File: config.mk
export PLATFORM = ihp-sg13g2
export DESIGN_NAME = puf_response_collector_flat
export DESIGN_NICKNAME = d
export VERILOG_FILES = /design/src/rtl/puf_response_collector_if.sv /design/src/rtl/puf_response_collector.sv /design/src/flat_wrapper.sv
export SDC_FILE = /design/constraint.sdc
export NUM_CORES = 1
export LEC_CHECK = 0
export ABC_AREA = 1
export BUFFER_PORTS_ARGS = -buffer_cell sg13g2_buf_2
export CELL_PAD_IN_SITES_DETAIL_PLACEMENT = 1
export CELL_PAD_IN_SITES_GLOBAL_PLACEMENT = 1
export CORE_MARGIN = 30
export CORE_UTILIZATION = 46
export CTS_CLUSTER_SIZE = 6
export DETAILED_ROUTE_END_ITERATION = 16
export HOLD_SLACK_MARGIN = 0.15
export PLACE_DENSITY = 0.9
export SKIP_CTS_REPAIR_TIMING = 1
export SLEW_MARGIN = 25
export SYNTH_ARGS = -nofsm -noshare
export SYNTH_HDL_FRONTEND = slang
export SYNTH_SLANG_ARGS = --single-unit
File: constraint.sdc
create_clock -name clk -period 5.55 [get_ports clk]
set_input_delay 0.8325 -clock clk [delete_from_list [all_inputs] [get_ports clk]]
set_output_delay 0.8325 -clock clk [all_outputs]
set_load 0.005 [all_outputs]
File: src/rtl/puf_response_collector_if.sv
// Bus between the PUF response collector and its environment: request, challenge/response, result.
interface puf_response_collector_if;
  localparam int unsigned CHAL_W = 64;
  localparam int unsigned ID_W   = 32;

  logic              start;
  logic [CHAL_W-1:0] seed;
  logic [CHAL_W-1:0] challenge;
  logic              response;
  logic              busy;
  logic              done;
  logic [ID_W-1:0]   id_out;
  logic              id_valid;

  // Environment side: issues requests, models the arbiter PUF, consumes the ID.
  modport master (
    output start, seed, response,
    input  challenge, busy, done, id_out, id_valid
  );

  // Collector side.
  modport slave (
    input  start, seed, response,
    output challenge, busy, done, id_out, id_valid
  );
endinterface

File: src/rtl/puf_response_collector.sv
// Arbiter-PUF response collector: walks a 64-bit Galois LFSR of challenges, lets each
// challenge settle, samples the PUF response and packs 32 extracted bits into an ID.
// Build option: define PUF_MAJORITY_VOTE_EN to take VOTES samples per challenge and
// majority-vote them; otherwise a single sample per challenge is used directly.
module puf_response_collector #(
  parameter int unsigned SETTLE_CYCLES = 4,
  parameter int unsigned VOTES         = 5
) (
  input  logic                     clk,
  input  logic                     rst,
  puf_response_collector_if.slave  if_bus
);

  localparam int unsigned CHAL_W    = 64;
  localparam int unsigned ID_W      = 32;
  localparam int unsigned BIT_CNT_W = 5;
  localparam int unsigned SETTLE_W  = (SETTLE_CYCLES > 1) ? $clog2(SETTLE_CYCLES) : 1;
  localparam int unsigned VOTE_W    = $clog2(VOTES + 1);
`ifdef PUF_MAJORITY_VOTE_EN
  localparam int unsigned VOTES_EFF = VOTES;
`else
  localparam int unsigned VOTES_EFF = 1;
`endif
  // x^64+x^63+x^61+x^60+1 in right-shifting Galois form.
  localparam logic [CHAL_W-1:0] LFSR_TAPS = 64'hD800000000000000;

  typedef enum logic [2:0] {
    IDLE   = 3'd0,
    LOAD   = 3'd1,
    SETTLE = 3'd2,
    SAMPLE = 3'd3,
    SHIFT  = 3'd4,
    DONE   = 3'd5
  } state_e;

  state_e                r_state;
  state_e                w_next_state;
  logic [CHAL_W-1:0]     r_lfsr;
  logic [SETTLE_W-1:0]   r_settle_cnt;
  logic [VOTE_W-1:0]     r_vote_cnt;
  logic [VOTE_W-1:0]     r_ones;
  logic [BIT_CNT_W-1:0]  r_bit_cnt;
  logic [ID_W-1:0]       r_shift;
  logic [ID_W-1:0]       r_id_out;
  logic                  r_id_valid;
  logic                  r_done;
  logic                  r_busy;

  logic                  w_accept;
  logic                  w_sample;
  logic                  w_shift;
  logic                  w_finish;
  logic                  w_settle_last;
  logic                  w_votes_last;
  logic                  w_bit_last;
  logic                  w_bit_value;
  logic [CHAL_W-1:0]     w_seed_eff;
  logic [CHAL_W-1:0]     w_lfsr_step;

  assign w_settle_last = (r_settle_cnt == SETTLE_W'(SETTLE_CYCLES - 1));
  assign w_votes_last  = (r_vote_cnt == VOTE_W'(VOTES_EFF - 1));
  assign w_bit_last    = (r_bit_cnt == BIT_CNT_W'(ID_W - 1));
  assign w_bit_value   = (r_ones > VOTE_W'(VOTES_EFF / 2));
  assign w_seed_eff    = (if_bus.seed == '0) ? CHAL_W'(1) : if_bus.seed;
  assign w_lfsr_step   = {1'b0, r_lfsr[CHAL_W-1:1]} ^ (r_lfsr[0] ? LFSR_TAPS : '0);

  // State register.
  always_ff @(posedge clk or posedge rst) begin
    if (rst) begin
      r_state <= IDLE;
    end else begin
      r_state <= w_next_state;
    end
  end

  // Next-state logic and per-state datapath strobes.
  always_comb begin
    w_next_state = r_state;
    w_accept     = 1'b0;
    w_sample     = 1'b0;
    w_shift      = 1'b0;
    w_finish     = 1'b0;
    case (r_state)
      IDLE: begin
        if (if_bus.start) begin
          w_accept     = 1'b1;
          w_next_state = LOAD;
        end
      end
      LOAD: begin
        w_next_state = SETTLE;
      end
      SETTLE: begin
        if (w_settle_last) begin
          w_next_state = SAMPLE;
        end
      end
      SAMPLE: begin
        w_sample     = 1'b1;
        w_next_state = w_votes_last ? SHIFT : SETTLE;
      end
      SHIFT: begin
        w_shift      = 1'b1;
        w_next_state = w_bit_last ? DONE : SETTLE;
      end
      DONE: begin
        w_finish     = 1'b1;
        w_next_state = IDLE;
      end
      default: begin
        w_next_state = IDLE;
      end
    endcase
  end

  // Settle timer: counts cycles spent in SETTLE, restarts on every entry.
  always_ff @(posedge clk or posedge rst) begin
    if (rst) begin
      r_settle_cnt <= '0;
    end else if ((r_state == SETTLE) && !w_settle_last) begin
      r_settle_cnt <= r_settle_cnt + SETTLE_W'(1);
    end else begin
      r_settle_cnt <= '0;
    end
  end

  // Vote tally for the current challenge.
  always_ff @(posedge clk or posedge rst) begin
    if (rst) begin
      r_vote_cnt <= '0;
      r_ones     <= '0;
    end else if (w_accept || w_shift) begin
      r_vote_cnt <= '0;
      r_ones     <= '0;
    end else if (w_sample) begin
      r_vote_cnt <= r_vote_cnt + VOTE_W'(1);
      r_ones     <= r_ones + VOTE_W'(if_bus.response);
    end
  end

  // ID shift register and bit counter; first extracted bit ends up in the MSB.
  always_ff @(posedge clk or posedge rst) begin
    if (rst) begin
      r_bit_cnt <= '0;
      r_shift   <= '0;
    end else if (w_accept) begin
      r_bit_cnt <= '0;
      r_shift   <= '0;
    end else if (w_shift) begin
      r_bit_cnt <= r_bit_cnt + BIT_CNT_W'(1);
      r_shift   <= {r_shift[ID_W-2:0], w_bit_value};
    end
  end

  // Challenge LFSR: seeded on accept, advanced once per extracted bit.
  always_ff @(posedge clk or posedge rst) begin
    if (rst) begin
      r_lfsr <= '0;
    end else if (w_accept) begin
      r_lfsr <= w_seed_eff;
    end else if (w_shift) begin
      r_lfsr <= w_lfsr_step;
    end
  end

  // Result registers: held between extractions, valid dropped on a new request.
  always_ff @(posedge clk or posedge rst) begin
    if (rst) begin
      r_id_out   <= '0;
      r_id_valid <= 1'b0;
      r_done     <= 1'b0;
    end else begin
      r_done <= w_finish;
      if (w_accept) begin
        r_id_valid <= 1'b0;
      end else if (w_finish) begin
        r_id_out   <= r_shift;
        r_id_valid <= 1'b1;
      end
    end
  end

  // Busy tracks any non-IDLE state, aligned with the state register.
  always_ff @(posedge clk or posedge rst) begin
    if (rst) begin
      r_busy <= 1'b0;
    end else begin
      r_busy <= (w_next_state != IDLE);
    end
  end

  assign if_bus.challenge = r_lfsr;
  assign if_bus.busy      = r_busy;
  assign if_bus.done      = r_done;
  assign if_bus.id_out    = r_id_out;
  assign if_bus.id_valid  = r_id_valid;

endmodule

File: src/flat_wrapper.sv
// flat-port wrapper written by rule: the top's interface ports become plain ports
module puf_response_collector_flat 
#(
  parameter int unsigned SETTLE_CYCLES = 4,
  parameter int unsigned VOTES         = 5
)
  (clk, rst, if_bus_start, if_bus_seed, if_bus_response, if_bus_challenge, if_bus_busy, if_bus_done, if_bus_id_out, if_bus_id_valid);
  puf_response_collector_if if_bus_i ();
  input  logic clk;
  input  logic rst;
  input wire logic [$bits(if_bus_i.start)-1:0] if_bus_start;
  input wire logic [$bits(if_bus_i.seed)-1:0] if_bus_seed;
  input wire logic [$bits(if_bus_i.response)-1:0] if_bus_response;
  output wire logic [$bits(if_bus_i.challenge)-1:0] if_bus_challenge;
  output wire logic [$bits(if_bus_i.busy)-1:0] if_bus_busy;
  output wire logic [$bits(if_bus_i.done)-1:0] if_bus_done;
  output wire logic [$bits(if_bus_i.id_out)-1:0] if_bus_id_out;
  output wire logic [$bits(if_bus_i.id_valid)-1:0] if_bus_id_valid;
  assign if_bus_i.start = if_bus_start;
  assign if_bus_i.seed = if_bus_seed;
  assign if_bus_i.response = if_bus_response;
  assign if_bus_challenge = if_bus_i.challenge;
  assign if_bus_busy = if_bus_i.busy;
  assign if_bus_done = if_bus_i.done;
  assign if_bus_id_out = if_bus_i.id_out;
  assign if_bus_id_valid = if_bus_i.id_valid;
  puf_response_collector #(.SETTLE_CYCLES(SETTLE_CYCLES), .VOTES(VOTES)) u_core (.clk(clk), .rst(rst), .if_bus(if_bus_i));
endmodule
### Word level (Yosys, flattened, before mapping)

Index checks and enable logic that the tools add are counted.

* register bits: 147
* output and inout port bits: 99

* add/subtract/negate cells: 4
* magnitude comparators: 1
* equal/unequal tests: 7
* mux-type cells: 25
* bitwise gates (word level): 2
* reductions and logical operators: 11

Operator list (number)
* $mux W64: 4
* $logic_not A64 Y1: 1
* $mux W32: 2
* $xor A63 B64 Y64: 1
* $mux W3: 8
* $pmux W3 S5: 1
* $mux W5: 2
* $mux W1: 7
* $eq A3 B2 Y1 const B: 2
* $eq A3 B3 Y1 const B: 2
* $logic_not A3 Y1: 2
* $reduce_bool A2 Y1: 3
* $add A5 B1 Y5 const B: 1
* $eq A5 B5 Y1 const B: 1
* $add A3 B1 Y3: 1
* $add A3 B1 Y3 const B: 1
* $eq A3 B1 Y1 const B: 1
* $gt A3 B1 Y1 const B: 1
* $reduce_bool A3 Y1: 1
* $add A2 B1 Y2 const B: 1
* $eq A2 B2 Y1 const B: 1
* $mux W2: 1
* $reduce_and A2 Y1: 1
* $logic_and A1 B1 Y1: 1
* other kinds (3): 3

### Logic depth before layout (Yosys ltp)

Gate-level depths: netlist of the first run.

* depth after elaboration: 4
* depth in mapped cells: 9

### Worst setup path after synthesis of the first run

Ideal clock, no wire load.

* path kind: input to register
* start: in if_bus_start
* end: reg u_core.r_vote_cnt[0]
* data arrival time: 1.317 ns
* setup slack: 4.115 ns
* cell stages on the path: 5
* buffers on the path: 3
* cell sequence: o21ai_1 > buf_2 > buf_8 > buf_2 > and3_1

* cells in the longest elaborated chain, start to end: 4
* elaborated cells on any way between the ends: 5

RTL lines
* start, declared: RTL line flat_wrapper.sv:11 `input wire logic [$bits(if_bus_i.start)-1:0] if_bus_start;`
* $mux W1 *: RTL line puf_response_collector.sv:85 `if (if_bus.start) begin`
* $mux W1 *: RTL line puf_response_collector.sv:83 `case (r_state)`
* $logic_or A1 B1 Y1 *: RTL line puf_response_collector.sv:132 `end else if (w_accept || w_shift) begin`
* $mux W3 or $reduce_bool A2 Y1 (tied branches)
* end signal, assigned: RTL line puf_response_collector.sv:136 `r_vote_cnt <= r_vote_cnt + VOTE_W'(1);`
* end, declared: RTL line puf_response_collector.sv:40 `logic [VOTE_W-1:0] r_vote_cnt;`

Mark *: on every way between the ends. The rest lies on a longest branch, timed or not.
A chain may end at the register's enable or synchronous reset.

### Final worst setup path of the first run

* start: reg u_core.r_state[2]
* end: reg u_core.r_id_out[20] (netlist: u_core.if_bus.id_out[20])

* cells in the longest elaborated chain, start to end: 4
* elaborated cells on any way between the ends: 6

RTL lines
* start, declared: RTL line puf_response_collector.sv:36 `state_e r_state;`
* start signal, assigned: RTL line puf_response_collector.sv:72 `r_state <= w_next_state;`
* $logic_not A3 Y1: RTL line puf_response_collector.sv:83
* $mux W1: RTL line puf_response_collector.sv:83
* $not A1 Y1 (no source line)
* $reduce_and A2 Y1 (no source line) *
* end signal, assigned: RTL line puf_response_collector.sv:177 `r_id_out <= r_shift;`
* end, declared: RTL line puf_response_collector.sv:44 `logic [ID_W-1:0] r_id_out;`

Marked as above.

==> impl_results.html, run 1 <==
<table>
<tr><th>Metric</th><th>Value</th></tr>
<tr><th colspan="2">Power</th></tr>
<tr><td>Static Leakage</td><td>0.657 uW</td></tr>
<tr><td>Power Internal</td><td>3090 uW</td></tr>
<tr><td>Share of total power in combinational logic</td><td>18.8%</td></tr>
<tr><td>Power Dens Cells</td><td>273 nW/um2</td></tr>
<tr><td>Maximum vdd ir drop</td><td>3.18 mV</td></tr>
<tr><td>Sequential share of power</td><td>around half</td></tr>
<tr><td>Sw Ratio</td><td>24.2%</td></tr>
<tr><td>Sw power</td><td>~980 uW</td></tr>
<tr><td>Power share of the clock group</td><td>30.5%</td></tr>
<tr><th colspan="2">Synth</th></tr>
<tr><td>Cell types occupying the most area after synthesis</td><td>sg13g2_dfrbpq_1, sg13g2_o21ai_1, sg13g2_a22oi_1</td></tr>
<tr><td>Number of distinct library cells after synthesis</td><td>26</td></tr>
<tr><td>Largest area contributor in the netlist</td><td>sg13g2_dfrbpq_1</td></tr>
<tr><td>Part of the Yosys area used for sequential elements</td><td>60.5%</td></tr>
<tr><td>Number of warnings reported in the yosys synthesis log</td><td>1</td></tr>
<tr><td>Area of the mapped netlist</td><td>11900 um2</td></tr>
<tr><td>Top FF cell, synth</td><td>sg13g2_dfrbpq_1</td></tr>
<tr><td>Syn Inst Count</td><td>689</td></tr>
<tr><td>Simple-gate share of the synthesized area</td><td>12.5%</td></tr>
<tr><td>Xor and xnor area share after synthesis</td><td>0.488%</td></tr>
<tr><td>Mux contribution to synthesized area</td><td>0.152%</td></tr>
<tr><td>Complex-gate fraction of the synthesized area</td><td>16.0%</td></tr>
<tr><td>Net count after synthesis</td><td>757</td></tr>
<tr><td>Main combinational cell family by area after synthesis</td><td>compound AO/OA/AOI/OAI gates</td></tr>
<tr><td>Average size of a mapped cell</td><td>roughly 17 um2</td></tr>
<tr><td>Seq cells post-synth</td><td>147</td></tr>
<tr><td>Top cell type's share of synthesized area</td><td>60.5%</td></tr>
<tr><th colspan="2">Floorplanning</th></tr>
<tr><td>I/O pin count</td><td>167</td></tr>
<tr><td>Die width</td><td>roughly 220 um</td></tr>
<tr><td>Starting Density</td><td>about 47%</td></tr>
<tr><td>Tap cells</td><td>0</td></tr>
<tr><td>Number of placement rows</td><td>42</td></tr>
<tr><td>Placeable core area</td><td>25500 um2</td></tr>
<tr><td>Die Ht</td><td>221 um</td></tr>
<tr><td>Die Outline Area</td><td>slightly below 50000 um2</td></tr>
<tr><th colspan="2">Clock tree</th></tr>
<tr><td>CTS H-tree lvls</td><td>5</td></tr>
<tr><td>TritonCTS clock tree</td><td>built</td></tr>
<tr><td>Clock latency reported for the late side of the worst-skew pair</td><td>around 370 ps</td></tr>
<tr><td>Root Buffer</td><td>sg13g2_buf_8</td></tr>
<tr><td>Clock transition at the registers of the reported paths</td><td>30 ps</td></tr>
<tr><td>TritonCTS buffer count</td><td>49</td></tr>
<tr><td>Maximum clock insertion buffer count</td><td>3</td></tr>
<tr><td>Clock sink count</td><td>147</td></tr>
<tr><th colspan="2">Route</th></tr>
<tr><td>Metal4 WL post-DR</td><td>469 um</td></tr>
<tr><td>Wire length on Metal3</td><td>~14000 um</td></tr>
<tr><td>First-pass DRT Iterations</td><td>4</td></tr>
<tr><td>Routed via count</td><td>5648</td></tr>
<tr><td>Metal2 wire length</td><td>about 16000 um</td></tr>
<tr><td>Post-DRT Antenna Nets</td><td>0</td></tr>
<tr><td>Average vias per placed instance</td><td>5.94</td></tr>
<tr><td>Post-DR wirelength/cell</td><td>approximately 32 um</td></tr>
<tr><td>DRC</td><td>0</td></tr>
<tr><td>Total routed wirelength</td><td>30500 um</td></tr>
<tr><td>Starting DRT DRC Count</td><td>276</td></tr>
<tr><th colspan="2">Timing</th></tr>
<tr><td>Fin Clk Skew</td><td>7.12 ps</td></tr>
<tr><td>Accumulated negative setup slack</td><td>0 ps</td></tr>
<tr><td>Slew Limit Fails</td><td>0</td></tr>
<tr><td>RSZ-0062 raised after global routing</td><td>no</td></tr>
<tr><td>Worst max-slew margin expressed relative to the limit</td><td>a little under nine tenths</td></tr>
<tr><td>Final min period</td><td>2040 ps</td></tr>
<tr><td>Final hold violation count</td><td>0</td></tr>
<tr><td>Setup Viol. Count Final</td><td>0</td></tr>
<tr><td>Fmax achieved</td><td>490 MHz</td></tr>
<tr><td>Period utilisation layout</td><td>36.7%</td></tr>
<tr><td>Pins over their fanout limit</td><td>1</td></tr>
<tr><td>Worst-Margin Slew</td><td>370 ps</td></tr>
<tr><th colspan="2">Outcome</th></tr>
<tr><td>Result of the run</td><td>finished, violations left</td></tr>
<tr><td>Failing checks</td><td>fanout limit</td></tr>
<tr><th colspan="2">Critical path</th></tr>
<tr><td>Data arrival time of the critical path</td><td>~2300 ps</td></tr>
<tr><td>R2R setup slack</td><td>around 3500 ps</td></tr>
<tr><td>Required time of the worst setup path</td><td>5790 ps</td></tr>
<tr><td>Worst flop-to-flop path startpoint</td><td>u_core.r_state[2]</td></tr>
<tr><td>Critical Path End Type</td><td>flip-flop</td></tr>
<tr><td>Start point of the critical path</td><td>u_core.r_state[2]</td></tr>
<tr><td>Endpoint of the worst register-to-register path</td><td>u_core.if_bus.id_out[20]</td></tr>
<tr><td>Worst Setup Path Type</td><td>flip-flop to flip-flop</td></tr>
<tr><td>Nature of the critical path startpoint</td><td>flip-flop</td></tr>
<tr><td>Crit Path Max Fanout</td><td>8</td></tr>
<tr><td>Depth of the worst register-to-register path</td><td>11</td></tr>
<tr><th colspan="2">Layout</th></tr>
<tr><td>Most frequent standard cell in the layout excluding fill and tap cells</td><td>sg13g2_buf_2</td></tr>
<tr><td>Number of nets at the end of the flow</td><td>1008</td></tr>
<tr><td>Ratio of cells with drive above 1 in the final layout</td><td>a little under a quarter</td></tr>
<tr><td>Total of fill cells in the finished design</td><td>1694</td></tr>
<tr><td>Most used cells in the layout excluding fill and tap cells</td><td>sg13g2_buf_2, sg13g2_dfrbpq_1, sg13g2_inv_1, sg13g2_o21ai_1, sg13g2_nor2_1</td></tr>
<tr><td>Diodes inserted</td><td>0</td></tr>
<tr><td>Area growth syn-to-layout</td><td>25.2%</td></tr>
<tr><td>Area of all placed cells without fillers</td><td>14900 um2</td></tr>
<tr><th colspan="2">Min path</th></tr>
<tr><td>Worst hold path class</td><td>flip-flop to flip-flop</td></tr>
<tr><td>Hold-critical path depth</td><td>1</td></tr>
<tr><td>Hold endpoint</td><td>u_core.r_settle_cnt[0]</td></tr>
<tr><td>Startpoint of the most critical hold path</td><td>u_core.r_settle_cnt[0]</td></tr>
<tr><th colspan="2">Placement</th></tr>
<tr><td>Placed wire-length estimate</td><td>around 23000 um</td></tr>
<tr><td>Total cell area at the placement stage</td><td>~13000 um2</td></tr>
<tr><td># port buffers</td><td>about 170</td></tr>
<tr><td>RePlAce Congestion</td><td>between 0.5 and 0.6</td></tr>
<tr><th colspan="2">Global route</th></tr>
<tr><td>Metal3 usage in global routing</td><td>a little over an eighth</td></tr>
<tr><td>Pin count of the biggest net entering global routing</td><td>17</td></tr>
<tr><td>Congestion Overflow GR</td><td>0</td></tr>
<tr><td>Metal4 demand-to-capacity share in global routing</td><td>0%</td></tr>
<tr><td>Most used routing layer in global routing</td><td>Metal2</td></tr>
<tr><td>Via count of the first global-routing pass</td><td>6077</td></tr>
<tr><td>GR Util Metal2</td><td>20.3%</td></tr>
<tr><td>Number of antenna violations at the first check in global routing</td><td>0</td></tr>
<tr><td>Global-route wire length before repair</td><td>45400 um</td></tr>
<tr><td>Total routing resource utilization after global routing</td><td>8.28%</td></tr>
<tr><th colspan="2">Run</th></tr>
<tr><td>Maximum capacitance violations</td><td>0</td></tr>
</table>
-- how the worst max path moves through the flow --
stage / end / slack, ps
2_1_floorplan: u_core.if_bus.busy / 2000
3_3_place_gp: u_core.if_bus.id_out[22] / 3250
3_5_place_dp: u_core.if_bus.id_out[22] / 3200
4_1_cts: u_core.if_bus.id_out[20] / 3500
5_1_grt: u_core.if_bus.id_out[20] / 3280
6_report: u_core.if_bus.id_out[20] / 3510
-- final cells by class --
| cell class | instances | area, um2 | share of cell area, % |
|---|---|---|---|
| multi-input combinational | 396 | 3470 | 23.3 |
| clock inverter | 13 | 70.8 | 0.475 |
| timing repair buffer | 239 | 2040 | 13.7 |
| sequential | 147 | 7200 | 48.3 |
| inverter | 107 | 621 | 4.16 |
| clock buffer | 49 | 1500 | 10.1 |
-- registers in the layout, indices dropped and copies added, names as in the netlist --
signal,flops
u_core.r_shift,32
u_core.if_bus.id_valid,1
u_core.if_bus.done,1
u_core.r_settle_cnt,2
u_core.r_state,3
u_core.r_bit_cnt,5
u_core.r_vote_cnt,3
u_core.r_ones,3
u_core.if_bus.busy,1
u_core.if_bus.challenge,64
u_core.if_bus.id_out,32
-- synth_stat cells, types with 2 or more instances --
| cell | instances |
|---|---|
| sg13g2_buf_2 | 21 |
| sg13g2_inv_1 | 102 |
| sg13g2_nand3_1 | 13 |
| sg13g2_inv_4 | 2 |
| sg13g2_a22oi_1 | 58 |
| sg13g2_o21ai_1 | 102 |
| sg13g2_nor2_1 | 84 |
| sg13g2_nand2_2 | 2 |
| sg13g2_nor2_2 | 3 |
| sg13g2_buf_4 | 6 |
| sg13g2_nor3_1 | 7 |
| sg13g2_dfrbpq_1 | 147 |
| sg13g2_inv_8 | 2 |
| sg13g2_buf_1 | 2 |
| sg13g2_buf_16 | 4 |
| sg13g2_nand2_1 | 79 |
| sg13g2_buf_8 | 6 |
| sg13g2_a21oi_1 | 38 |
| sg13g2_xnor2_1 | 4 |
-- through the flow --
stage	setup slack [ps]	hold WS [ps]	util [%]	power, uW	std cells
3_3_place_gp	3250	262	52.4	2800	889
6_report	3510	271	58.5	4070	951
4_1_cts	3500	272	58.5	4100	951
2_1_floorplan	2000	246	-	2470	689
3_5_place_dp	3200	265	52.4	2840	889
5_1_grt	3280	297	58.5	4250	951
-- worst max-delay path, cell delays in order (launching register included) --
cell,delay (ps)
sg13g2_dfrbpq_1,230
sg13g2_inv_2,80
sg13g2_nor3_2,190
sg13g2_buf_1,200
sg13g2_buf_1,180
sg13g2_buf_1,190
sg13g2_buf_1,170
sg13g2_buf_1,150
sg13g2_buf_1,170
sg13g2_buf_1,190
sg13g2_nor2_1,70
sg13g2_a21oi_1,70
-- power groups by stage --
stage	Combinational, uW	Sequential, uW	Clock, uW
after CTS	781	2070	1250
after detailed placement	768	2070	0
after floorplan	430	2040	0
after global routing	858	2090	1300
after global placement	737	2060	0
final	766	2060	1240
-- cells by family after synthesis --
group,count (synthesis)
AO/OA/AOI/OAI,198
AND/OR/NAND/NOR,193
flip-flops,147
buffers and inverters,146
XOR/XNOR,4
multiplexers,1
-- layer usage --
metal / part of all wire [%] / vias to the layer above
Metal3: 46 / 93
Metal5: 0 / -
Metal4: 1.5 / 0
Metal1: - / 2900
Metal2: 53 / 2655
(Power assumes the default switching activity.)
==> run 2: changes to the inputs <==
--- a/config.mk
+++ b/config.mk
@@ -10,11 +10,11 @@
 export CELL_PAD_IN_SITES_DETAIL_PLACEMENT = 1
 export CELL_PAD_IN_SITES_GLOBAL_PLACEMENT = 1
 export CORE_MARGIN = 30
-export CORE_UTILIZATION = 46
+export CORE_UTILIZATION = 43
 export CTS_CLUSTER_SIZE = 6
 export DETAILED_ROUTE_END_ITERATION = 16
 export HOLD_SLACK_MARGIN = 0.15
-export PLACE_DENSITY = 0.9
+export PLACE_DENSITY = 0.85
 export SKIP_CTS_REPAIR_TIMING = 1
 export SLEW_MARGIN = 25
 export SYNTH_ARGS = -nofsm -noshare
==> constraint.sdc (replaced) <==
create_clock -name clk -period 2 [get_ports clk]
set_input_delay 0.3 -clock clk [delete_from_list [all_inputs] [get_ports clk]]
set_output_delay 0.3 -clock clk [all_outputs]
set_load 0.005 [all_outputs]
==> impl_results.html, run 2 (synthesis gave the netlist of run 1 again) <==
<table>
<tr><th>Metric</th><th>Value</th></tr>
<tr><th colspan="2">Critical path</th></tr>
<tr><td>Crit Path Max Fanout</td><td>8 (unchanged)</td></tr>
<tr><td>Worst flop-to-flop path startpoint</td><td>u_core.r_state[1] (was u_core.r_state[2])</td></tr>
<tr><td>Nature of the critical path startpoint</td><td>flip-flop (unchanged)</td></tr>
<tr><td>Required time of the worst setup path</td><td>2230 ps (was 5790 ps)</td></tr>
<tr><td>R2R setup slack</td><td>550 ps (was 3510 ps)</td></tr>
<tr><td>Endpoint of the worst register-to-register path</td><td>u_core.if_bus.challenge[28] (was u_core.if_bus.id_out[20])</td></tr>
<tr><td>Data arrival time of the critical path</td><td>1680 ps (was 2280 ps)</td></tr>
<tr><td>Worst Setup Path Type</td><td>flip-flop to flip-flop (unchanged)</td></tr>
<tr><td>Depth of the worst register-to-register path</td><td>8 (was 11)</td></tr>
<tr><td>Critical Path End Type</td><td>flip-flop (unchanged)</td></tr>
<tr><th colspan="2">Route</th></tr>
<tr><td>Average vias per placed instance</td><td>6.18 (was 5.94)</td></tr>
<tr><td>DRC</td><td>0 (unchanged)</td></tr>
<tr><td>Total routed wirelength</td><td>34400 um (was 30500 um)</td></tr>
<tr><td>Post-DR wirelength/cell</td><td>34.2 um (was 32.1 um)</td></tr>
<tr><td>Routed via count</td><td>6221 (was 5648)</td></tr>
<tr><td>First-pass DRT Iterations</td><td>4 (unchanged)</td></tr>
<tr><td>Starting DRT DRC Count</td><td>407 (was 276)</td></tr>
<tr><td>Post-DRT Antenna Nets</td><td>0 (unchanged)</td></tr>
<tr><th colspan="2">Global route</th></tr>
<tr><td>Number of antenna violations at the first check in global routing</td><td>0 (unchanged)</td></tr>
<tr><td>Congestion Overflow GR</td><td>0 (unchanged)</td></tr>
<tr><td>Pin count of the biggest net entering global routing</td><td>17 (unchanged)</td></tr>
<tr><td>Via count of the first global-routing pass</td><td>6201 (was 6077)</td></tr>
<tr><td>Total routing resource utilization after global routing</td><td>8.01% (was 8.28%)</td></tr>
<tr><td>Global-route wire length before repair</td><td>46400 um (was 45400 um)</td></tr>
<tr><th colspan="2">Floorplanning</th></tr>
<tr><td>Die Outline Area</td><td>51300 um2 (was 48800 um2)</td></tr>
<tr><td>Starting Density</td><td>44.1% (was 46.8%)</td></tr>
<tr><td>Die Ht</td><td>226 um (was 221 um)</td></tr>
<tr><td>Number of placement rows</td><td>43 (was 42)</td></tr>
<tr><td>I/O pin count</td><td>167 (unchanged)</td></tr>
<tr><td>Placeable core area</td><td>27000 um2 (was 25500 um2)</td></tr>
<tr><td>Die width</td><td>226 um (was 221 um)</td></tr>
<tr><td>Tap cells</td><td>0 (unchanged)</td></tr>
<tr><th colspan="2">Power</th></tr>
<tr><td>Static Leakage</td><td>0.715 uW (was 0.657 uW)</td></tr>
<tr><td>Power Dens Cells</td><td>727 nW/um2 (was 273 nW/um2)</td></tr>
<tr><td>Maximum vdd ir drop</td><td>7.89 mV (was 3.18 mV)</td></tr>
<tr><th colspan="2">Layout</th></tr>
<tr><td>Number of flip-flops under the largest register name</td><td>64 (unchanged)</td></tr>
<tr><td>Most used cells in the layout excluding fill and tap cells</td><td>sg13g2_buf_2, sg13g2_dfrbpq_1, sg13g2_inv_1, sg13g2_o21ai_1, sg13g2_nor2_1 (unchanged)</td></tr>
<tr><td>Number of nets at the end of the flow</td><td>1063 (was 1008)</td></tr>
<tr><td>Area growth syn-to-layout</td><td>32.5% (was 25.2%)</td></tr>
<tr><td>Total of fill cells in the finished design</td><td>1764 (was 1694)</td></tr>
<tr><td>Most frequent standard cell in the layout excluding fill and tap cells</td><td>sg13g2_buf_2 (unchanged)</td></tr>
<tr><td>Diodes inserted</td><td>0 (unchanged)</td></tr>
<tr><td>Ratio of cells with drive above 1 in the final layout</td><td>23.6% (was 23.9%)</td></tr>
<tr><th colspan="2">Timing</th></tr>
<tr><td>Period utilisation layout</td><td>72.5% (was 36.7%)</td></tr>
<tr><td>Worst-Margin Slew</td><td>343 ps (was 370 ps)</td></tr>
<tr><td>Pins over their fanout limit</td><td>1 (unchanged)</td></tr>
<tr><td>Setup Viol. Count Final</td><td>0 (unchanged)</td></tr>
<tr><td>Final min period</td><td>1450 ps (was 2040 ps)</td></tr>
<tr><td>RSZ-0062 raised after global routing</td><td>no (unchanged)</td></tr>
<tr><td>Fin Clk Skew</td><td>7.58 ps (was 7.12 ps)</td></tr>
<tr><td>Fmax achieved</td><td>690 MHz (was 490 MHz)</td></tr>
<tr><td>Accumulated negative setup slack</td><td>0 ps (unchanged)</td></tr>
<tr><td>Final hold violation count</td><td>0 (unchanged)</td></tr>
<tr><td>Worst max-slew margin expressed relative to the limit</td><td>86.3% (was 85.2%)</td></tr>
<tr><td>Slew Limit Fails</td><td>0 (unchanged)</td></tr>
<tr><td>Worst-case setup margin in the final layout</td><td>550 ps (was 3510 ps)</td></tr>
<tr><th colspan="2">Outcome</th></tr>
<tr><td>Failing checks</td><td>fanout limit (unchanged)</td></tr>
<tr><td>Result of the run</td><td>finished, violations left (unchanged)</td></tr>
<tr><th colspan="2">Clock tree</th></tr>
<tr><td>TritonCTS clock tree</td><td>built (unchanged)</td></tr>
<tr><td>Maximum clock insertion buffer count</td><td>3 (unchanged)</td></tr>
<tr><td>Clock latency reported for the late side of the worst-skew pair</td><td>370 ps (about the same)</td></tr>
<tr><td>Root Buffer</td><td>sg13g2_buf_8 (unchanged)</td></tr>
<tr><td>TritonCTS buffer count</td><td>49 (unchanged)</td></tr>
<tr><td>Clock sink count</td><td>147 (unchanged)</td></tr>
<tr><td>Clock transition at the registers of the reported paths</td><td>30 ps (about the same)</td></tr>
<tr><td>CTS H-tree lvls</td><td>5 (unchanged)</td></tr>
<tr><th colspan="2">Run</th></tr>
<tr><td>Maximum capacitance violations</td><td>0 (unchanged)</td></tr>
<tr><th colspan="2">Min path</th></tr>
<tr><td>Hold-critical path depth</td><td>3 (was 1)</td></tr>
<tr><td>Hold endpoint</td><td>u_core.if_bus.challenge[56] (was u_core.r_settle_cnt[0])</td></tr>
<tr><td>Worst hold path class</td><td>primary input to flip-flop (was flip-flop to flip-flop)</td></tr>
<tr><td>Startpoint of the most critical hold path</td><td>if_bus_seed[56] (was u_core.r_settle_cnt[0])</td></tr>
<tr><th colspan="2">Placement</th></tr>
<tr><td>Pre-CTS setup slack</td><td>574 ps (was 3200 ps)</td></tr>
<tr><td># port buffers</td><td>166 (unchanged)</td></tr>
<tr><td>RePlAce Congestion</td><td>0.595 (was 0.591)</td></tr>
<tr><td>Placed wire-length estimate</td><td>23100 um (was 23400 um)</td></tr>
</table>
## run 2: cell count changes in the layout (fill, tap and decap cells not counted), sizes merged
cell         change
dlygate4sd3     +50
buf              +5
## run 2: power breakdown
part | internal [uW] | total [uW] | switching [uW]
Sequential | 5270 | 5760 | 488
Clock | 2390 | 3470 | 1080
Combinational | 960 | 2240 | 1280
Total | 8620 | 11500 | 2840
## run 2: area by class of cell
cell class / count / area, um2 / area share, %
Multi-Input combinational cell: 396 / 3470 / 22.0
Inverter: 107 / 622 / 3.95
Timing Repair Buffer: 294 / 2900 / 18.4
Sequential cell: 147 / 7200 / 45.7
Clock buffer: 49 / 1500 / 9.54
Clock inverter: 13 / 70.8 / 0.449
## run 2: through the flow
step	util, %	area, um2	hold slack, ps	cells	total power, uW
after floorplan	-	11900	246	689	6840
after global placement	49.6	13400	258	894	7770
after detailed placement	49.6	13400	273	894	7900
after CTS	55.4	15000	92.6	956	11400
after global routing	58.4	15800	146	1006	12000
final	58.4	15800	147	1006	11500
## run 2: worst max-delay path, cell delays in order, from the launching register on
cell,delay [ps]
sg13g2_dfrbpq_1,200
sg13g2_nor2_2,100
sg13g2_nand2_1,320
sg13g2_inv_8,70
sg13g2_buf_2,150
sg13g2_buf_2,140
sg13g2_buf_1,160
sg13g2_a22oi_1,110
sg13g2_o21ai_1,60
## run 2: per-layer routing
layer	GRT usage [%]	vias to the layer above	wire length [um]
Metal4	0.136	0	997
Metal2	19.9	3080	18500
Metal3	12.8	128	14900
Metal1	-	3013	-
Metal5	0	-	0
## run 2: worst max-delay path by stage
stage / startpoint / cells past startpoint / to
3_5_place_dp: u_core.r_state[1] / 8 / u_core.if_bus.challenge[28]
5_1_grt: u_core.r_state[1] / 6 / u_core.r_shift[12]
2_1_floorplan: rst / 1 / u_core.if_bus.busy
4_1_cts: u_core.r_state[1] / 6 / u_core.r_shift[10]
6_report: u_core.r_state[1] / 8 / u_core.if_bus.challenge[28]
3_3_place_gp: if_bus_start / 8 / u_core.if_bus.challenge[0]
==> run 3: changes to the inputs <==
--- a/config.mk
+++ b/config.mk
@@ -10,11 +10,11 @@
 export CELL_PAD_IN_SITES_DETAIL_PLACEMENT = 1
 export CELL_PAD_IN_SITES_GLOBAL_PLACEMENT = 1
 export CORE_MARGIN = 30
-export CORE_UTILIZATION = 43
+export CORE_UTILIZATION = 39
 export CTS_CLUSTER_SIZE = 6
 export DETAILED_ROUTE_END_ITERATION = 16
 export HOLD_SLACK_MARGIN = 0.15
-export PLACE_DENSITY = 0.85
+export PLACE_DENSITY = 0.81
 export SKIP_CTS_REPAIR_TIMING = 1
 export SLEW_MARGIN = 25
 export SYNTH_ARGS = -nofsm -noshare
==> constraint.sdc (replaced) <==
create_clock -name clk -period 1.2 [get_ports clk]
set_input_delay 0.18 -clock clk [delete_from_list [all_inputs] [get_ports clk]]
set_output_delay 0.18 -clock clk [all_outputs]
set_load 0.005 [all_outputs]
==> impl_results.html, run 3 (synthesis gave the netlist of run 1 again) <==
<table>
<tr><th>Metric</th><th>Value</th></tr>
<tr><th colspan="2">Outcome</th></tr>
<tr><td>Result of the run</td><td>finished, violations left (unchanged)</td></tr>
<tr><td>Failing checks</td><td>fanout limit (unchanged)</td></tr>
<tr><th colspan="2">Layout</th></tr>
<tr><td>Number of nets at the end of the flow</td><td>1103 (was 1063)</td></tr>
<tr><td>Number of flip-flops under the largest register name</td><td>64 (unchanged)</td></tr>
<tr><td>Area growth syn-to-layout</td><td>37.9% (was 32.5%)</td></tr>
<tr><td>Most frequent standard cell in the layout excluding fill and tap cells</td><td>sg13g2_buf_2 (unchanged)</td></tr>
<tr><td>Area taken by multi-input logic gates</td><td>3470 um2 (unchanged)</td></tr>
<tr><td>Most used cells in the layout excluding fill and tap cells</td><td>sg13g2_buf_2, sg13g2_dfrbpq_1, sg13g2_inv_1, sg13g2_o21ai_1, sg13g2_nor2_1 (unchanged)</td></tr>
<tr><td>Total of fill cells in the finished design</td><td>2002 (was 1764)</td></tr>
<tr><td>Ratio of cells with drive above 1 in the final layout</td><td>25.9% (was 23.6%)</td></tr>
<tr><td>Diodes inserted</td><td>0 (unchanged)</td></tr>
<tr><td>FF/Latch Area</td><td>7200 um2 (unchanged)</td></tr>
<tr><th colspan="2">Critical path</th></tr>
<tr><td>Nature of the critical path startpoint</td><td>flip-flop (unchanged)</td></tr>
<tr><td>R2R setup slack</td><td>70 ps (was 550 ps)</td></tr>
<tr><td>Worst Setup Path Type</td><td>flip-flop to flip-flop (unchanged)</td></tr>
<tr><td>Depth of the worst register-to-register path</td><td>7 (was 8)</td></tr>
<tr><td>Crit Path Max Fanout</td><td>7 (was 8)</td></tr>
<tr><td>Data arrival time of the critical path</td><td>1350 ps (was 1680 ps)</td></tr>
<tr><td>Endpoint of the worst register-to-register path</td><td>u_core.if_bus.challenge[61] (was u_core.if_bus.challenge[28])</td></tr>
<tr><td>Critical Path End Type</td><td>flip-flop (unchanged)</td></tr>
<tr><td>Worst flop-to-flop path startpoint</td><td>u_core.r_state[1] (unchanged)</td></tr>
<tr><td>Required time of the worst setup path</td><td>1420 ps (was 2230 ps)</td></tr>
<tr><th colspan="2">Route</th></tr>
<tr><td>First-pass DRT Iterations</td><td>4 (unchanged)</td></tr>
<tr><td>Post-DR wirelength/cell</td><td>32.6 um (was 34.2 um)</td></tr>
<tr><td>DRC</td><td>0 (unchanged)</td></tr>
<tr><td>Average vias per placed instance</td><td>5.90 (was 6.18)</td></tr>
<tr><td>Routed via count</td><td>6171 (was 6221)</td></tr>
<tr><td>Starting DRT DRC Count</td><td>260 (was 407)</td></tr>
<tr><td>Post-DRT Antenna Nets</td><td>0 (unchanged)</td></tr>
<tr><td>Total routed wirelength</td><td>34100 um (was 34400 um)</td></tr>
<tr><th colspan="2">Run</th></tr>
<tr><td>Maximum capacitance violations</td><td>0 (unchanged)</td></tr>
<tr><th colspan="2">Floorplanning</th></tr>
<tr><td>I/O pin count</td><td>167 (unchanged)</td></tr>
<tr><td>Starting Density</td><td>39.3% (was 44.1%)</td></tr>
<tr><td>Die Ht</td><td>235 um (was 226 um)</td></tr>
<tr><td>Tap cells</td><td>0 (unchanged)</td></tr>
<tr><td>Die Outline Area</td><td>55100 um2 (was 51300 um2)</td></tr>
<tr><td>Number of placement rows</td><td>46 (was 43)</td></tr>
<tr><td>Placeable core area</td><td>30300 um2 (was 27000 um2)</td></tr>
<tr><td>Die width</td><td>235 um (was 226 um)</td></tr>
<tr><th colspan="2">Placement</th></tr>
<tr><td>RePlAce Congestion</td><td>0.582 (was 0.595)</td></tr>
<tr><td># port buffers</td><td>166 (unchanged)</td></tr>
<tr><td>Placed wire-length estimate</td><td>23700 um (was 23100 um)</td></tr>
<tr><td>Pre-CTS setup slack</td><td>49.7 ps (was 574 ps)</td></tr>
<tr><th colspan="2">Timing</th></tr>
<tr><td>Slew Limit Fails</td><td>0 (unchanged)</td></tr>
<tr><td>Period utilisation layout</td><td>93.8% (was 72.5%)</td></tr>
<tr><td>Worst-Margin Slew</td><td>227 ps (was 343 ps)</td></tr>
<tr><td>RSZ-0062 raised after global routing</td><td>yes (was no)</td></tr>
<tr><td>Worst-case setup margin in the final layout</td><td>73.9 ps (was 550 ps)</td></tr>
<tr><td>Pins over their fanout limit</td><td>1 (unchanged)</td></tr>
<tr><td>Worst max-slew margin expressed relative to the limit</td><td>90.9% (was 86.3%)</td></tr>
<tr><td>Final hold violation count</td><td>0 (unchanged)</td></tr>
<tr><td>Final min period</td><td>1130 ps (was 1450 ps)</td></tr>
<tr><td>Min Hold Slack</td><td>192 ps (was 147 ps)</td></tr>
<tr><td>Setup Viol. Count Final</td><td>0 (unchanged)</td></tr>
<tr><td>Fin Clk Skew</td><td>7.36 ps (was 7.58 ps)</td></tr>
<tr><td>Fmax achieved</td><td>888 MHz (was 690 MHz)</td></tr>
<tr><th colspan="2">Power</th></tr>
<tr><td>Static Leakage</td><td>0.893 uW (was 0.715 uW)</td></tr>
<tr><td>Maximum vdd ir drop</td><td>10.9 mV (was 7.89 mV)</td></tr>
<tr><td>Power Dens Cells</td><td>1170 nW/um2 (was 727 nW/um2)</td></tr>
<tr><th colspan="2">Clock tree</th></tr>
<tr><td>Clock transition at the registers of the reported paths</td><td>30 ps (about the same)</td></tr>
<tr><td>Root Buffer</td><td>sg13g2_buf_8 (unchanged)</td></tr>
<tr><td>Clock latency reported for the late side of the worst-skew pair</td><td>370 ps (about the same)</td></tr>
<tr><td>CTS H-tree lvls</td><td>5 (unchanged)</td></tr>
<tr><td>TritonCTS buffer count</td><td>49 (unchanged)</td></tr>
<tr><td>Maximum clock insertion buffer count</td><td>3 (unchanged)</td></tr>
<tr><td>Clock sink count</td><td>147 (unchanged)</td></tr>
<tr><td>TritonCTS clock tree</td><td>built (unchanged)</td></tr>
<tr><th colspan="2">Global route</th></tr>
<tr><td>Number of antenna violations at the first check in global routing</td><td>0 (unchanged)</td></tr>
<tr><td>Total routing resource utilization after global routing</td><td>7.32% (was 8.01%)</td></tr>
<tr><td>Pin count of the biggest net entering global routing</td><td>17 (unchanged)</td></tr>
<tr><td>Congestion Overflow GR</td><td>0 (unchanged)</td></tr>
<tr><td>Global-route wire length before repair</td><td>45600 um (was 46400 um)</td></tr>
<tr><td>Via count of the first global-routing pass</td><td>6192 (was 6201)</td></tr>
<tr><th colspan="2">Min path</th></tr>
<tr><td>Worst hold path class</td><td>primary input to flip-flop (unchanged)</td></tr>
<tr><td>Hold-critical path depth</td><td>4 (was 3)</td></tr>
<tr><td>Startpoint of the most critical hold path</td><td>if_bus_start (was if_bus_seed[56])</td></tr>
<tr><td>Hold endpoint</td><td>u_core.if_bus.challenge[7] (was u_core.if_bus.challenge[56])</td></tr>
</table>
-- run 3: cell count changes in the layout (fill, tap and decap cells not counted), sizes merged --
cell | before | now
buf | 293 | 317
dlygate4sd3 | 50 | 66
-- run 3: cell type report --
class / count / share of cell area (%)
clock inverter: 13 / 0.431
inverter: 107 / 3.81
clock buffer: 49 / 9.16
sequential: 147 / 43.9
timing repair buffer: 334 / 21.6
multi-input combinational: 396 / 21.1
-- run 3: layer usage --
layer	up-vias	routed length, um	global-route usage (%)
Metal5	-	19	0
Metal4	4	641	0.0159
Metal3	125	15000	12.4
Metal2	2953	18400	17.4
Metal1	3089	-	-
-- run 3: through the flow --
step           cell area, um2  cells  power (uW)  TNS [ps]  utilization, %
2_1_floorplan           11900    689       11400         0               -
6_report                16400   1046       19300         0            54.2
3_3_place_gp            13700    916       13200         0            45.3
3_5_place_dp            13700    916       13400         0            45.3
5_1_grt                 16400   1046       20200      -140            54.2
4_1_cts                 15300    978       19200         0            50.5
-- run 3: worst max-delay path by stage --
stage	from	end	slack [ps]	cells after the start
finish	u_core.r_state[1]	u_core.if_bus.challenge[61]	70	7
global route	u_core.r_state[1]	u_core.if_bus.challenge[61]	-50	7
CTS	u_core.r_state[1]	u_core.if_bus.challenge[50]	60	7
detailed placement	u_core.r_state[1]	u_core.if_bus.challenge[50]	50	7
global placement	u_core.r_state[1]	u_core.if_bus.challenge[50]	110	7
floorplan	rst	u_core.if_bus.busy	170	1
-- run 3: worst max-delay path, cell delays in order (launching register included) --
cell	delay (ps)
sg13g2_dfrbpq_1	210
sg13g2_nor2_2	100
sg13g2_nand2_1	190
sg13g2_inv_8	70
sg13g2_buf_4	120
sg13g2_buf_2	130
sg13g2_a22oi_1	90
sg13g2_o21ai_1	70
-- run 3: power by group --
group / total, uW / switching (uW) / internal (uW)
Clock: 5740 / 1760 / 3980
Combinational: 3920 / 2110 / 1810
Sequential: 9610 / 818 / 8790
